===== config.mk =====
export PLATFORM = asap7
export DESIGN_NAME = uart_rx
export DESIGN_NICKNAME = d
export VERILOG_FILES = /design/src/rtl/uart_rx.sv
export SDC_FILE = /design/constraint.sdc
export NUM_CORES = 1
export LEC_CHECK = 0
export ABC_AREA = 1
export ABC_CLOCK_PERIOD_IN_PS = 990
export BUFFER_PORTS_ARGS = -buffer_cell BUFx3_ASAP7_75t_R
export CAP_MARGIN = 25
export CORE_UTILIZATION = 43
export CORNER = WC
export DETAILED_ROUTE_END_ITERATION = 16
export SETUP_SLACK_MARGIN = 15.0
export SLEW_MARGIN = 5
export SYNTH_ARGS = -nofsm -noshare
export SYNTH_HDL_FRONTEND = slang
export SYNTH_SLANG_ARGS = --single-unit

===== constraint.sdc =====
# times in ps, capacitances in fF
create_clock -name clk_i -period 990 [get_ports clk_i]
set_clock_uncertainty 15 [all_clocks]
set_input_delay 49.5 -clock clk_i [delete_from_list [all_inputs] [get_ports clk_i]]
set_output_delay 49.5 -clock clk_i [all_outputs]
set_load 1 [all_outputs]

===== src/rtl/uart_rx.sv =====
`timescale 1ns/1ps
// 8N1 UART receiver on a shared 16x oversampled baud tick: mid-bit sampling,
// false-start rejection, 1-clk valid / framing-error strobes.
module uart_rx #(
  parameter int DATA_BITS  = 8,
  parameter int OVERSAMPLE = 16
) (
  input  logic                 clk_i,
  input  logic                 rst_i,
  input  logic                 baud_tick_i,
  input  logic                 rx_i,
  output logic [DATA_BITS-1:0] rx_data_o,
  output logic                 rx_valid_o,
  output logic                 frame_err_o,
  output logic                 busy_o
);

  localparam int CW = $clog2(OVERSAMPLE);
  localparam int BW = $clog2(DATA_BITS);
  localparam logic [CW-1:0] MID_TICK  = CW'(OVERSAMPLE / 2 - 1);
  localparam logic [CW-1:0] LAST_TICK = CW'(OVERSAMPLE - 1);
  localparam logic [BW-1:0] LAST_BIT  = BW'(DATA_BITS - 1);

  typedef enum logic [1:0] {IDLE, START, DATA, STOP} state_e;

  state_e               state_q;
  logic [CW-1:0]        tick_cnt_q;
  logic [BW-1:0]        bit_idx_q;
  logic [DATA_BITS-1:0] shift_reg_q;
  logic [DATA_BITS-1:0] rx_data_q;
  logic                 rx_valid_q;
  logic                 frame_err_q;
  logic                 rx_meta_q;
  logic                 rx_s_q;
  logic                 rx_prev_q;

  // Synchronizer and edge-detect flops reset high so an idle line never looks like a start edge.
  always_ff @(posedge clk_i) begin
    if (rst_i) begin
      state_q     <= IDLE;
      tick_cnt_q  <= '0;
      bit_idx_q   <= '0;
      shift_reg_q <= '0;
      rx_data_q   <= '0;
      rx_valid_q  <= 1'b0;
      frame_err_q <= 1'b0;
      rx_meta_q   <= 1'b1;
      rx_s_q      <= 1'b1;
      rx_prev_q   <= 1'b1;
    end else begin
      rx_meta_q   <= rx_i;
      rx_s_q      <= rx_meta_q;
      rx_prev_q   <= rx_s_q;
      rx_valid_q  <= 1'b0;
      frame_err_q <= 1'b0;
      case (state_q)
        IDLE: begin
          tick_cnt_q <= '0;
          if (rx_prev_q && !rx_s_q) begin
            state_q <= START;
          end
        end
        START: begin
          if (baud_tick_i) begin
            if (tick_cnt_q == MID_TICK) begin
              tick_cnt_q <= '0;
              bit_idx_q  <= '0;
              state_q    <= rx_s_q ? IDLE : DATA;
            end else begin
              tick_cnt_q <= tick_cnt_q + CW'(1);
            end
          end
        end
        // Counting a full bit period from the start mid-point keeps every sample mid-bit.
        DATA: begin
          if (baud_tick_i) begin
            if (tick_cnt_q == LAST_TICK) begin
              tick_cnt_q             <= '0;
              shift_reg_q[bit_idx_q] <= rx_s_q;
              if (bit_idx_q == LAST_BIT) begin
                state_q <= STOP;
              end else begin
                bit_idx_q <= bit_idx_q + BW'(1);
              end
            end else begin
              tick_cnt_q <= tick_cnt_q + CW'(1);
            end
          end
        end
        STOP: begin
          if (baud_tick_i) begin
            if (tick_cnt_q == LAST_TICK) begin
              tick_cnt_q <= '0;
              state_q    <= IDLE;
              if (rx_s_q) begin
                rx_data_q  <= shift_reg_q;
                rx_valid_q <= 1'b1;
              end else begin
                frame_err_q <= 1'b1;
              end
            end else begin
              tick_cnt_q <= tick_cnt_q + CW'(1);
            end
          end
        end
        default: begin
          state_q    <= IDLE;
          tick_cnt_q <= '0;
        end
      endcase
    end
  end

  assign rx_data_o   = rx_data_q;
  assign rx_valid_o  = rx_valid_q;
  assign frame_err_o = frame_err_q;
  assign busy_o      = (state_q != IDLE);

endmodule


===== asap7_excerpts/config.mk =====
# Some lines of asap7/config.mk
# The design's config.mk overrides what is set with ?=.
export DONT_USE_CELLS          = *x1p*_ASAP7* *xp*_ASAP7*
export DONT_USE_CELLS          += SDF* ICG*
export MIN_ROUTING_LAYER       ?= M2
export MIN_CLK_ROUTING_LAYER   ?= M4
export MAX_ROUTING_LAYER       ?= M7

===== asap7_excerpts/tech.lef =====
# Some lines of asap7/lef/asap7_tech_1x_201209.lef
LAYER M2
  TYPE ROUTING ;
  DIRECTION HORIZONTAL ;
  WIDTH 0.018 ;
  PITCH 0.045 0.036 ;
END M2
LAYER M3
  TYPE ROUTING ;
  DIRECTION VERTICAL ;
  PITCH 0.036 ;
  WIDTH 0.018 ;
END M3
LAYER M4
  TYPE ROUTING ;
  DIRECTION HORIZONTAL ;
  PITCH 0.048 ;
  WIDTH 0.024 ;
END M4
LAYER M5
  TYPE ROUTING ;
  DIRECTION VERTICAL ;
  PITCH 0.048 ;
  WIDTH 0.024 ;
END M5
LAYER M6
  TYPE ROUTING ;
  DIRECTION HORIZONTAL ;
  PITCH 0.064 ;
  WIDTH 0.032 ;
END M6
LAYER M7
  TYPE ROUTING ;
  DIRECTION VERTICAL ;
  PITCH 0.064 ;
  WIDTH 0.032 ;
  TYPE ROUTING ;
  DIRECTION VERTICAL ;
END M7
# Some lines of asap7/lef/asap7sc7p5t_28_R_1x_220121a.lef
SITE asap7sc7p5t
  CLASS CORE ;
  SIZE 0.054 BY 0.270 ;
END asap7sc7p5t

===== asap7_excerpts/setRC.tcl =====
# Some lines of asap7/setRC.tcl
# Resistance in kohm and capacitance in fF, per um of wire. Final timing uses extracted values instead.
set_layer_rc -layer M2 -resistance 4.62311E-02 -capacitance 1.84542E-01
set_layer_rc -layer M3 -resistance 3.63251E-02 -capacitance 1.53955E-01
set_layer_rc -layer M4 -resistance 2.03083E-02 -capacitance 1.89434E-01
set_layer_rc -layer M5 -resistance 1.93005E-02 -capacitance 1.71593E-01
set_layer_rc -layer M6 -resistance 1.18619E-02 -capacitance 1.76146E-01
set_layer_rc -layer M7 -resistance 1.25311E-02 -capacitance 1.47030E-01
set_wire_rc -signal -resistance 3.23151E-02 -capacitance 1.73323E-01
set_wire_rc -clock -resistance 5.13971E-02 -capacitance 1.44549E-01

===== asap7_excerpts/cells.lib =====
/* Excerpt of the cell library that the flow read, with its values unchanged. It holds, for a
   selection of cell families, the type with the most total area after synthesis of the first run.
   It also covers part of the worst setup path after synthesis of the first run. Delay tables are
   given for some arcs of that path, cut to the rows and columns near its slews and loads. All files
   have the units and conditions of the first. Other cells, attributes and tables are omitted. */
/* asap7/lib/NLDM/asap7sc7p5t_AO_RVT_SS_nldm_211120.lib.gz */
library (asap7sc7p5t_AO_RVT_SS_nldm_211120) {
  delay_model : table_lookup;
  capacitive_load_unit (1,ff);
  leakage_power_unit : "1pW";
  time_unit : "1ps";
  voltage_unit : "1V";
  nom_temperature : 100;
  nom_voltage : 0.63;
  operating_conditions (PVT_0P63V_100C) {
    process : 1;
    temperature : 100;
    voltage : 0.63;
  }
  lu_table_template (delay_template_7x7_x1) {
    variable_1 : input_net_transition;
    variable_2 : total_output_net_capacitance;
  }
  cell (AO21x1_ASAP7_75t_R) {
    area : 0.08748;
    pin (Y) {
      direction : output;
      function : "(A1 * A2) + (B)";
      timing () {
        related_pin : "A1";
        timing_sense : positive_unate;
        timing_type : combinational;
        cell_fall (delay_template_7x7_x1) {
          index_1 ("20, 40");
          index_2 ("0.72, 1.44, 2.88");
          values ( \
            "33.9511, 38.566, 46.5066", \
            "39.9389, 44.5827, 52.5318" \
          );
        }
      }
    }
    pin (A1) {
      direction : input;
      capacitance : 0.514506;
    }
    pin (A2) {
      direction : input;
      capacitance : 0.528252;
    }
    pin (B) {
      direction : input;
      capacitance : 0.529141;
    }
  }
  cell (AOI21x1_ASAP7_75t_R) {
    area : 0.11664;
    leakage_power () {
      value : 1808.77;
    }
    pin (Y) {
      direction : output;
      function : "(!A1 * !B) + (!A2 * !B)";
    }
    pin (A1) {
      direction : input;
      capacitance : 1.02945;
    }
    pin (A2) {
      direction : input;
      capacitance : 0.885352;
    }
    pin (B) {
      direction : input;
      capacitance : 1.06635;
    }
  }
}
/* asap7/lib/NLDM/asap7sc7p5t_INVBUF_RVT_SS_nldm_220122.lib.gz */
library (asap7sc7p5t_INVBUF_RVT_SS_nldm_211120) {
  lu_table_template (delay_template_7x7_x1) {
    variable_1 : input_net_transition;
    variable_2 : total_output_net_capacitance;
  }
  cell (BUFx6f_ASAP7_75t_R) {
    area : 0.1458;
    pin (Y) {
      direction : output;
      function : "A";
      timing () {
        related_pin : "A";
        timing_sense : positive_unate;
        timing_type : combinational;
        cell_fall (delay_template_7x7_x1) {
          index_1 ("10, 20, 40");
          index_2 ("2.88, 5.76, 11.52");
          values ( \
            "25.3251, 28.6431, 34.2268", \
            "28.8082, 32.1925, 37.8381", \
            "35.6888, 39.0962, 44.7122" \
          );
        }
      }
    }
    pin (A) {
      direction : input;
      capacitance : 1.11924;
    }
  }
}
/* asap7/lib/NLDM/asap7sc7p5t_OA_RVT_SS_nldm_211120.lib.gz */
library (asap7sc7p5t_OA_RVT_SS_nldm_211120) {
  cell (OAI21x1_ASAP7_75t_R) {
    area : 0.11664;
    leakage_power () {
      value : 1909.21;
    }
    pin (Y) {
      direction : output;
      function : "(!A1 * !A2) + (!B)";
    }
    pin (A1) {
      direction : input;
      capacitance : 1.02824;
    }
    pin (A2) {
      direction : input;
      capacitance : 0.874367;
    }
    pin (B) {
      direction : input;
      capacitance : 1.16756;
    }
  }
}
/* asap7/lib/NLDM/asap7sc7p5t_SEQ_RVT_SS_nldm_220123.lib */
library (asap7sc7p5t_SEQ_RVT_SS_nldm_220123) {
  lu_table_template (delay_template_7x7) {
    variable_1 : input_net_transition;
    variable_2 : total_output_net_capacitance;
  }
  cell (DFFHQNx1_ASAP7_75t_R) {
    area : 0.2916;
    leakage_power () {
      value : 3148.24;
    }
    pin (QN) {
      direction : output;
      function : "IQN";
      timing () {
        related_pin : "CLK";
        timing_sense : non_unate;
        timing_type : rising_edge;
        cell_rise (delay_template_7x7) {
          index_1 ("5, 10, 20");
          index_2 ("1.44, 2.88, 5.76, 11.52");
          values ( \
            "76.5347, 89.0468, 110.158, 148.157", \
            "78.3365, 90.8545, 111.962, 149.964", \
            "82.0118, 94.5251, 115.641, 153.635" \
          );
        }
      }
    }
    pin (CLK) {
      direction : input;
      capacitance : 0.446638;
    }
    pin (D) {
      direction : input;
      capacitance : 0.524726;
    }
    ff (IQN,IQNN) {
      clocked_on : "CLK";
      next_state : "!D";
    }
  }
}
/* asap7/lib/NLDM/asap7sc7p5t_SIMPLE_RVT_SS_nldm_211120.lib.gz */
library (asap7sc7p5t_SIMPLE_RVT_SS_nldm_211120) {
  lu_table_template (delay_template_7x7_x1) {
    variable_1 : input_net_transition;
    variable_2 : total_output_net_capacitance;
  }
  cell (NAND3x1_ASAP7_75t_R) {
    area : 0.16038;
    leakage_power () {
      value : 1108.92;
    }
    pin (Y) {
      direction : output;
      function : "(!A) + (!B) + (!C)";
    }
    pin (A) {
      direction : input;
      capacitance : 1.2053;
    }
    pin (B) {
      direction : input;
      capacitance : 1.17111;
    }
    pin (C) {
      direction : input;
      capacitance : 1.11928;
    }
  }
  cell (NAND3x2_ASAP7_75t_R) {
    area : 0.2916;
    pin (Y) {
      direction : output;
      function : "(!A) + (!B) + (!C)";
      timing () {
        related_pin : "A";
        timing_sense : negative_unate;
        timing_type : combinational;
        cell_rise (delay_template_7x7_x1) {
          index_1 ("40, 80");
          index_2 ("2.88, 5.76, 11.52");
          values ( \
            "31.8932, 41.5357, 60.6683", \
            "42.4846, 55.3543, 75.2218" \
          );
        }
      }
    }
    pin (A) {
      direction : input;
      capacitance : 2.46724;
    }
    pin (B) {
      direction : input;
      capacitance : 2.40927;
    }
    pin (C) {
      direction : input;
      capacitance : 2.20627;
    }
  }
  cell (NOR2x2_ASAP7_75t_R) {
    area : 0.1458;
    pin (Y) {
      direction : output;
      function : "(!A * !B)";
      timing () {
        related_pin : "B";
        timing_sense : negative_unate;
        timing_type : combinational;
        cell_fall (delay_template_7x7_x1) {
          index_1 ("80, 160, 320");
          index_2 ("2.88, 5.76, 11.52");
          values ( \
            "35.3628, 46.5631, 63.4651", \
            "48.7032, 64.3616, 87.7314", \
            "67.5355, 89.3344, 121.215" \
          );
        }
      }
    }
    pin (A) {
      direction : input;
      capacitance : 1.81013;
    }
    pin (B) {
      direction : input;
      capacitance : 1.92722;
    }
  }
}

The excerpt's cells in the synthesized netlist of the first run
- instances and area (cell ; count ; total area (um^2)):
    DFFHQNx1 ; 30 ; 8.748
    AOI21x1 ; 26 ; 3.033
    NAND3x1 ; 14 ; 2.245
    OAI21x1 ; 19 ; 2.216
    AO21x1 ; 10 ; 0.875
    NOR2x2 ; 4 ; 0.583
    NAND3x2 ; 1 ; 0.292
    BUFx6f ; 1 ; 0.146
    other types (19) ; 73 ; 6.094
    all cells ; 178 ; 24.232

Slew, load and delay along the worst setup path after synthesis of the first run
Ideal clock, no wire load.
- kind: flip-flop to flip-flop
- clock arrival at the launching flip-flop: 0.0 ps
- arcs (cell ; pins ; edge in and out ; slew at the input (ps) ; load capacitance (fF) ; cell delay (ps) ; arrival at the output (ps)):
    DFFHQNx1 ; CLK->QN ; rise->rise ; 0.0 ; 4.57 ; 99.6 ; 99.6
    NOR2x2 ; B->Y ; rise->fall ; 81.4 ; 4.81 ; 43.1 ; 142.8
    NAND3x2 ; A->Y ; fall->rise ; 44.0 ; 5.01 ; 40.3 ; 183.1
    NOR3x2 ; A->Y ; rise->fall ; 57.4 ; 4.16 ; 36.6 ; 219.7
    BUFx6f ; A->Y ; fall->fall ; 38.9 ; 10.66 ; 43.5 ; 263.2
    AO21x1 ; A1->Y ; fall->fall ; 25.4 ; 0.88 ; 36.6 ; 299.8
    AOI21x1 ; A2->Y ; fall->rise ; 17.3 ; 0.52 ; 16.8 ; 316.6
- arrival time: 316.6 ps
- data required time: 945.1 ps
- setup slack: 628.5 ps

==> results.txt, run 1 <==
----------------------------------------------------
[Status]
  Status ... completed

[Timing]
  Max-slew headroom at the worst pin ... 0.3146
  Total setup violations reported at the end of the flow ... 0
  Highest attainable clock frequency ... between 2 and 3 GHz
  Number of hold-slack violations in the final timing report ... 0
  Max Slew Vio Count ... 0
  RSZ-0062 raised after global routing ... no
  Pin slew with the least headroom to its limit ... approximately 220 ps
  Worst setup margin ... 590.2 ps
  Period Utilization, post-route ... 0.4038
  Setup total negative slack ... 0 ps
  Post-layout minimum cycle time ... 399.8 ps

[Critical path]
  Largest fanout on the critical path ... 7
  Required time at the endpoint of the critical path ... around 1000 ps
  Worst flop-to-flop path startpoint ... state_q[0]
  Kind of critical path ... register to register
  Worst Path Buf+Inv ... 2
  Worst path cell trace ... INVx6, NOR2x2, OAI21x1, AOI21x1, INVx3, OAI21x1, AOI21x1
  Worst-path cell with the longest stage delay ... DFFHQNx1_ASAP7_75t_R
  Worst path top cell family by delay ... compound AO/OA/AOI/OAI gates
  Reg2reg setup slack ... approximately 590 ps
  Endpoint kind of the worst setup timing path ... register
  Number of cells traversed by the worst register-to-register path ... 7
  RR Endpoint ... bit_idx_q[0]
  Startpoint type of the worst setup path ... register
  Delay contributed by the slowest stage of the critical path ... 143 ps
  Data arrival time at the worst-slack endpoint ... about 450 ps

[Logic synthesis]
  Synthesized Nets ... around 180
  Count of yosys warnings during synthesis ... 1
  Top cells by area, synth ... DFFHQNx1_ASAP7_75t_R, AOI21x1_ASAP7_75t_R, NAND3x1_ASAP7_75t_R
  Cell count after synthesis ... between 150 and 200
  Prevailing post-synth register cell ... DFFHQNx1_ASAP7_75t_R
  Share of Yosys cell area claimed by the top area cell type ... 0.3610
  Post-synthesis area per instance ... approximately 0.14 um2
  Most area-hungry cell type in the Yosys netlist ... DFFHQNx1_ASAP7_75t_R
  Share of synthesized area occupied by flip-flops and latches ... 0.3610
  FF+latch count, synth ... 30
  Share of synthesized flip-flops with an asynchronous set or reset ... 0
  Count of different cell masters after synthesis ... 27
  Syn Std Cell Area ... 24.23 um2

[Global route]
  Wire length of the first global-routing pass ... ~580 um
  Vias in the first global route ... 1352
  Overall overflow remaining after global route ... 0
  Global-route total usage across every layer ... 0.05005
  Maximum number of pins on one net before global-route repair ... 17

[Layout]
  Layout filler cell count ... ~280
  Share of final-layout standard cells stronger than drive strength 1 ... 0.2332
  Antenna diode instance count ... 0
  Syn-to-layout area delta ... 10.83%
  Final cell count without fillers ... roughly 250
  Layout net count ... approximately 200
  Area of all placed cells without fillers ... roughly 27 um2

[CTS]
  TritonCTS clock tree ... built
  Number of buffers created by CTS ... 5
  Resize count post-CTS ... 0
  Sink Count ... 30
  Post-CTS Hold Fix Bufs ... 1
  Post-CTS setup buffer count ... 0
  Master cell of the clock root buffer ... BUFx2_ASAP7_75t_R
  Insertion delay to the later sink of the worst-skew pair ... between 70 and 80 ps
  Post-CTS clock slew at the launch and capture registers of the worst setup and hold paths ... around 44 ps
  # H-tree levels ... 2
  Longest Clk Path Bufs ... 2

[Floorplan]
  Number of top-level pins ... 15
  Initial Utilization ... 0.4461
  Core region area ... 54.33 um2
  Die Y ... 9.506 um
  Die X ... 9.506 um
  # rows ... 27
  Die area ... 90.36 um2

[Drt]
  Final routed wirelength across all metal layers ... between 300 and 400 um
  Antenna viol nets, final ... 0
  Number of remaining DRC errors ... 0
  M3 routed WL ... between 100 and 150 um
  Number of detailed-routing iterations run before antenna repair ... 2
  Wire length the detailed router placed on M2 ... around 150 um
  Highest metal layer with signal wires ... M5
  Routed wirelength normalized by instance count ... roughly 1.3 um
  Vias ... between 1000 and 1500
  Average via count per standard cell ... ~5.8
  M4 wirelength from detailed routing ... 21 um
  Initial drt markers ... 34

[Hold path]
  Startpoint of the lowest-slack hold path ... rst_i
  Classification of the worst-slack hold path ... input pin to register
  Instance count along the most critical hold path ... 2
  Capture endpoint of the worst hold path ... state_q[1]

[Place]
  Port-buffer cells ... 14
  Cell area after placement ... 25.94 um2
  Placed Cells incl. Taps ... roughly 240
  Minimum setup slack after placement ... between 500 and 600 ps
  HPWL after detailed placement ... 261.6 um
  Routability Congestion ... around 0.50

[Power and ir drop]
  Total power of the final layout ... approximately 0.06 mW
  Power per standard cell area ... roughly 2200 nW/um2
  Peak supply drop ... roughly 0.56 mV
  Leakage ... ~330 nW

[Run]
  Number of max-cap violations ... 0

----------------------------------------------------
[per-stage QoR]
step                hold WS [ps]  utilization
floorplan                  50.86            -
global placement           53.78       0.4775
detailed placement         54.80       0.4775
CTS                       0.4100       0.4930
global route              0.1084       0.4944
finish                     3.073       0.4944
[layer usage]
| metal | vias up | GRT usage |
|---|---|---|
| M7 | - | 0 |
| M1 | 609 | - |
| M4 | 14 | 0.02067 |
| M3 | 47 | 0.08762 |
| M5 | 0 | 0.02111 |
| M2 | 765 | 0.1173 |
| M6 | 0 | 0 |
[worst max-delay path by stage]
| stage | slack [ps] | from | end | depth (start not counted) |
|---|---|---|---|---|
| 3_5_place_dp | 598 | state_q[0] | bit_idx_q[0] | 7 |
| 4_1_cts | 590 | state_q[0] | bit_idx_q[0] | 7 |
| 5_1_grt | 577 | state_q[0] | bit_idx_q[0] | 7 |
| 3_3_place_gp | 605 | state_q[0] | bit_idx_q[0] | 7 |
| 6_report | 590 | state_q[0] | bit_idx_q[0] | 7 |
| 2_1_floorplan | 629 | tick_cnt_q[0] | shift_reg_q[5] | 6 |
[cells by family (layout without fill, tap and decap cells)]
family          count (synthesis)  after routing  share of synthesized area
compound gates                 56             56                     0.2575
simple gates                   54             54                     0.2690
buf+inv                        38             53                     0.1125
flops                          30             30                     0.3610
[state kept, by name, indices dropped and copies added, names as in the netlist]
name,flops
rx_s_q,1
rx_prev_q,1
frame_err_o,1
rx_meta_q,1
shift_reg_q,8
state_q,2
rx_valid_o,1
rx_data_o,8
bit_idx_q,3
tick_cnt_q,4
[cell usage in the layout, fill, tap and decap left out]
cell type	synthesis	final
INVx2_ASAP7_75t_R	4	4
BUFx3_ASAP7_75t_R	1	14
INVx6_ASAP7_75t_R	2	2
AND2x4_ASAP7_75t_R	1	1
AND4x1_ASAP7_75t_R	1	1
NOR3x2_ASAP7_75t_R	1	1
AND3x1_ASAP7_75t_R	12	12
DFFHQNx1_ASAP7_75t_R	30	30
NAND2x2_ASAP7_75t_R	1	1
NAND3x2_ASAP7_75t_R	1	1
NAND2x1_ASAP7_75t_R	8	8
INVx1_ASAP7_75t_R	21	21
NAND3x1_ASAP7_75t_R	14	14
OA211x2_ASAP7_75t_R	1	1
AOI21x1_ASAP7_75t_R	26	26
INVx3_ASAP7_75t_R	2	2
NOR2x1_ASAP7_75t_R	7	7
INVx5_ASAP7_75t_R	1	1
AND2x2_ASAP7_75t_R	3	3
OR2x2_ASAP7_75t_R	1	1
AO21x1_ASAP7_75t_R	10	10
BUFx10_ASAP7_75t_R	0	2
NOR2x2_ASAP7_75t_R	4	4
BUFx2_ASAP7_75t_R	3	7
OAI21x1_ASAP7_75t_R	19	19
[Yosys cell counts, types with 2 or more instances]
cell and instances:
NAND3x1_ASAP7_75t_R 14, INVx3_ASAP7_75t_R 2, AO21x1_ASAP7_75t_R 10, INVx6_ASAP7_75t_R 2, OAI21x1_ASAP7_75t_R 19, NAND2x1_ASAP7_75t_R 8
NOR2x2_ASAP7_75t_R 4, BUFx12f_ASAP7_75t_R 2, AND2x2_ASAP7_75t_R 3, INVx2_ASAP7_75t_R 4, BUFx2_ASAP7_75t_R 3, DFFHQNx1_ASAP7_75t_R 30
NOR2x1_ASAP7_75t_R 7, INVx1_ASAP7_75t_R 21, AOI21x1_ASAP7_75t_R 26, AND3x1_ASAP7_75t_R 12
[power by group]
part	internal, mW	total, mW	switching [mW]
Combinational	0.00315	0.00961	0.00621
Clock	0.0106	0.0200	0.00931
Sequential	0.0289	0.0303	0.00130
Total	0.0427	0.0598	0.0168
[final cells by class]
class | count | area, um2 | share of cell area
Tap cell | 54 | 1.575 | 0.05863
Inverter | 30 | 1.633 | 0.06080
Sequential cell | 30 | 8.748 | 0.3257
Clock buffer | 7 | 0.7727 | 0.02877
Multi-Input combinational cell | 110 | 12.76 | 0.4750
Timing Repair Buffer | 16 | 1.371 | 0.05103
No activity file was read; power rests on OpenSTA's default activity.
==> inputs of run 2 (changes only) <==
- ABC_CLOCK_PERIOD_IN_PS: 990 -> 350
- clock period: 990 -> 350 ps (I/O delays scaled with it)
==> results.txt, run 2 (synthesis results as in run 1) <==
----------------------------------------------------
[Drt]
  Antenna viol nets, final ... 0 (unchanged)
  Average via count per standard cell ... 5.905 (+1.6%)
  Number of remaining DRC errors ... 0 (unchanged)
  Highest metal layer with signal wires ... M5
  M4 wirelength from detailed routing ... 24 um (+14%)
  Initial drt markers ... 15 (-56%)
  Routed wirelength normalized by instance count ... 1.454 um (+9.8%)
  Vias ... 1677 (+17%)
  Number of detailed-routing iterations run before antenna repair ... 3 (+1)
  Final routed wirelength across all metal layers ... 413 um (+26%)
  Wire length the detailed router placed on M2 ... 160 um (+10%)
  M3 routed WL ... 216 um (+46%)

[Run]
  Number of max-cap violations ... 0 (unchanged)

[CTS]
  Longest Clk Path Bufs ... 2 (unchanged)
  Sink Count ... 30 (unchanged)
  Post-CTS clock slew at the launch and capture registers of the worst setup and hold paths ... 47 ps (+3 ps)
  Master cell of the clock root buffer ... BUFx2_ASAP7_75t_R
  # H-tree levels ... 2 (unchanged)
  TritonCTS clock tree ... built
  Insertion delay to the later sink of the worst-skew pair ... 74 ps (about the same)
  Number of buffers created by CTS ... 5 (unchanged)

[Place]
  Placed Cells incl. Taps ... 254 (+6.7%)
  Port-buffer cells ... 14 (unchanged)
  HPWL after detailed placement ... 303.4 um (+16%)
  Routability Congestion ... 0.5103 (+1.3%)

[Critical path]
  Worst path cell trace ... NOR2x2, NAND3x2, INVx2, OAI21x1, OAI21x1, AOI21x1
  Worst Path Buf+Inv ... 1 (-1)
  Delay contributed by the slowest stage of the critical path ... 101 ps (-42 ps)
  Data arrival time at the worst-slack endpoint ... 384 ps (-69 ps)
  Required time at the endpoint of the critical path ... 387 ps (-656 ps)
  Largest fanout on the critical path ... 5 (-2)
  Startpoint type of the worst setup path ... register
  CP dominant cell by count ... OAI21x1_ASAP7_75t_R
  Worst-path cell with the longest stage delay ... DFFHQNx1_ASAP7_75t_R
  Worst path top cell family by delay ... flip-flops
  Kind of critical path ... register to register
  Endpoint kind of the worst setup timing path ... register

[Power and ir drop]
  Leakage ... 415.0 nW (+24%)
  Total net switching power ... 0.05082 mW (+200%)
  Share of power burned in registers ... 0.477 (-0.029)
  Peak supply drop ... 2.083 mV (+280%)
  Total power of the final layout ... 0.1736 mW (+190%)
  Clock network power share ... 0.311 (-0.022)
  Proportion of power drawn by combinational gates ... 0.212 (+0.051)
  Fraction of power spent switching nets ... 0.2928 (+0.01163)
  Power per standard cell area ... 5752 nW/um2 (+160%)
  Internal power ... 0.1224 mW (+190%)

[Layout]
  Final cell count without fillers ... 284 (+15%)
  Layout net count ... 233 (+18%)
  Share of final-layout standard cells stronger than drive strength 1 ... 0.3739 (+0.1408)
  Antenna diode instance count ... 0 (unchanged)
  Syn-to-layout area delta ... 24.55%
  Most frequent standard cell in the layout excluding fill and tap cells ... BUFx2_ASAP7_75t_R
  Most frequent cells in the layout ... BUFx2_ASAP7_75t_R, DFFHQNx1_ASAP7_75t_R, AOI21x1_ASAP7_75t_R, OAI21x1_ASAP7_75t_R

[Timing]
  Pin slew with the least headroom to its limit ... 200.8 ps (-18.57 ps)
  Total setup violations reported at the end of the flow ... 0 (unchanged)
  Highest attainable clock frequency ... 2.882 GHz (+15%)
  Setup total negative slack ... 0 ps (unchanged)
  Period Utilization, post-route ... 0.9913 (+0.5875)
  Max-slew headroom at the worst pin ... 0.3726 (+0.05803)
  RSZ-0062 raised after global routing ... yes
  Number of hold-slack violations in the final timing report ... 0 (unchanged)
  Post-layout minimum cycle time ... 347.0 ps (-52.83 ps)
  Max Slew Vio Count ... 0 (unchanged)

[Floorplan]
  Die area ... 90.36 um2 (unchanged)
  Number of top-level pins ... 15 (unchanged)
  # rows ... 27 (unchanged)
  Die Y ... 9.506 um (unchanged)
  Die X ... 9.506 um (unchanged)
  Initial Utilization ... 0.4461 (unchanged)
  Core region area ... 54.33 um2 (unchanged)

[Hold path]
  Classification of the worst-slack hold path ... input pin to register

[Status]
  Status ... completed

[Global route]
  Maximum number of pins on one net before global-route repair ... 17 (unchanged)
  Vias in the first global route ... 1554 (+15%)
  Overall overflow remaining after global route ... 0 (unchanged)
  Global-route total usage across every layer ... 0.05989 (+0.009841)
  Wire length of the first global-routing pass ... 682 um (+18%)

----------------------------------------------------
==> run 2: timing repair <==
action | CTS | global route
hold buffers | 8 | 0
endpoints found under the setup margin | 22 | 23
gates resized for setup | 5 | 5
setup buffers | 7 | 5
endpoints found under the hold margin | 10 | 0
pin swaps | 20 | 11
gates cloned | 1 | 1
==> run 2: stage by stage <==
stage	instance area, um2	utilization	worst slack [ps]	hold slack (ps)
6_report	30.18	0.5556	3.033	3.821
5_1_grt	30.18	0.5556	-6.363	1.472
4_1_cts	29.44	0.5419	0.8886	3.442
3_5_place_dp	27.19	0.5005	-7.933	38.86
3_3_place_gp	27.19	0.5005	-1.377	39.04
2_1_floorplan	24.25	-	-11.46	18.86
==> run 2: worst paths after layout <==
| check | startpoint | endpoint | slack, ps | cells past startpoint |
|---|---|---|---|---|
| setup / recovery | tick_cnt_q[0] | state_q[0] | 3 | 6 |
| hold / removal | rst_i | bit_idx_q[0] | 4 | 4 |
| setup reg to reg | tick_cnt_q[0] | state_q[0] | 3 | 6 |
| hold reg to reg | rx_meta_q | rx_s_q | 52 | 1 |
==> run 2: layout make-up <==
class | count | area [um2]
fill | 293 | 24.14
multi-input combinational | 112 | 13.28
sequential | 30 | 8.748
timing repair buffer | 50 | 4.112
inverter | 30 | 1.706
tap | 54 | 1.575
clock buffer | 8 | 0.7582
==> run 2: power groups by stage <==
stage / logic, mW / registers [mW] / clock network (mW)
after floorplan: 0.0290 / 0.0869 / 0
after global routing: 0.0384 / 0.0829 / 0.0575
after detailed placement: 0.0325 / 0.0864 / 0
after CTS: 0.0359 / 0.0829 / 0.0553
after global placement: 0.0320 / 0.0864 / 0
final: 0.0368 / 0.0829 / 0.0540
==> run 2: worst min-delay path: stages <==
cell and delay (ps):
BUFx2_ASAP7_75t_R 19, BUFx3_ASAP7_75t_R 27, BUFx2_ASAP7_75t_R 39, AOI21x1_ASAP7_75t_R 16
==> run 2: per-layer routing <==
layer / vias to the layer above / GRT usage
M2: 917 / 0.1261
M6: 0 / 0
M4: 15 / 0.02067
M1: 684 / -
M7: - / 0
M5: 0 / 0.01967
M3: 61 / 0.1242
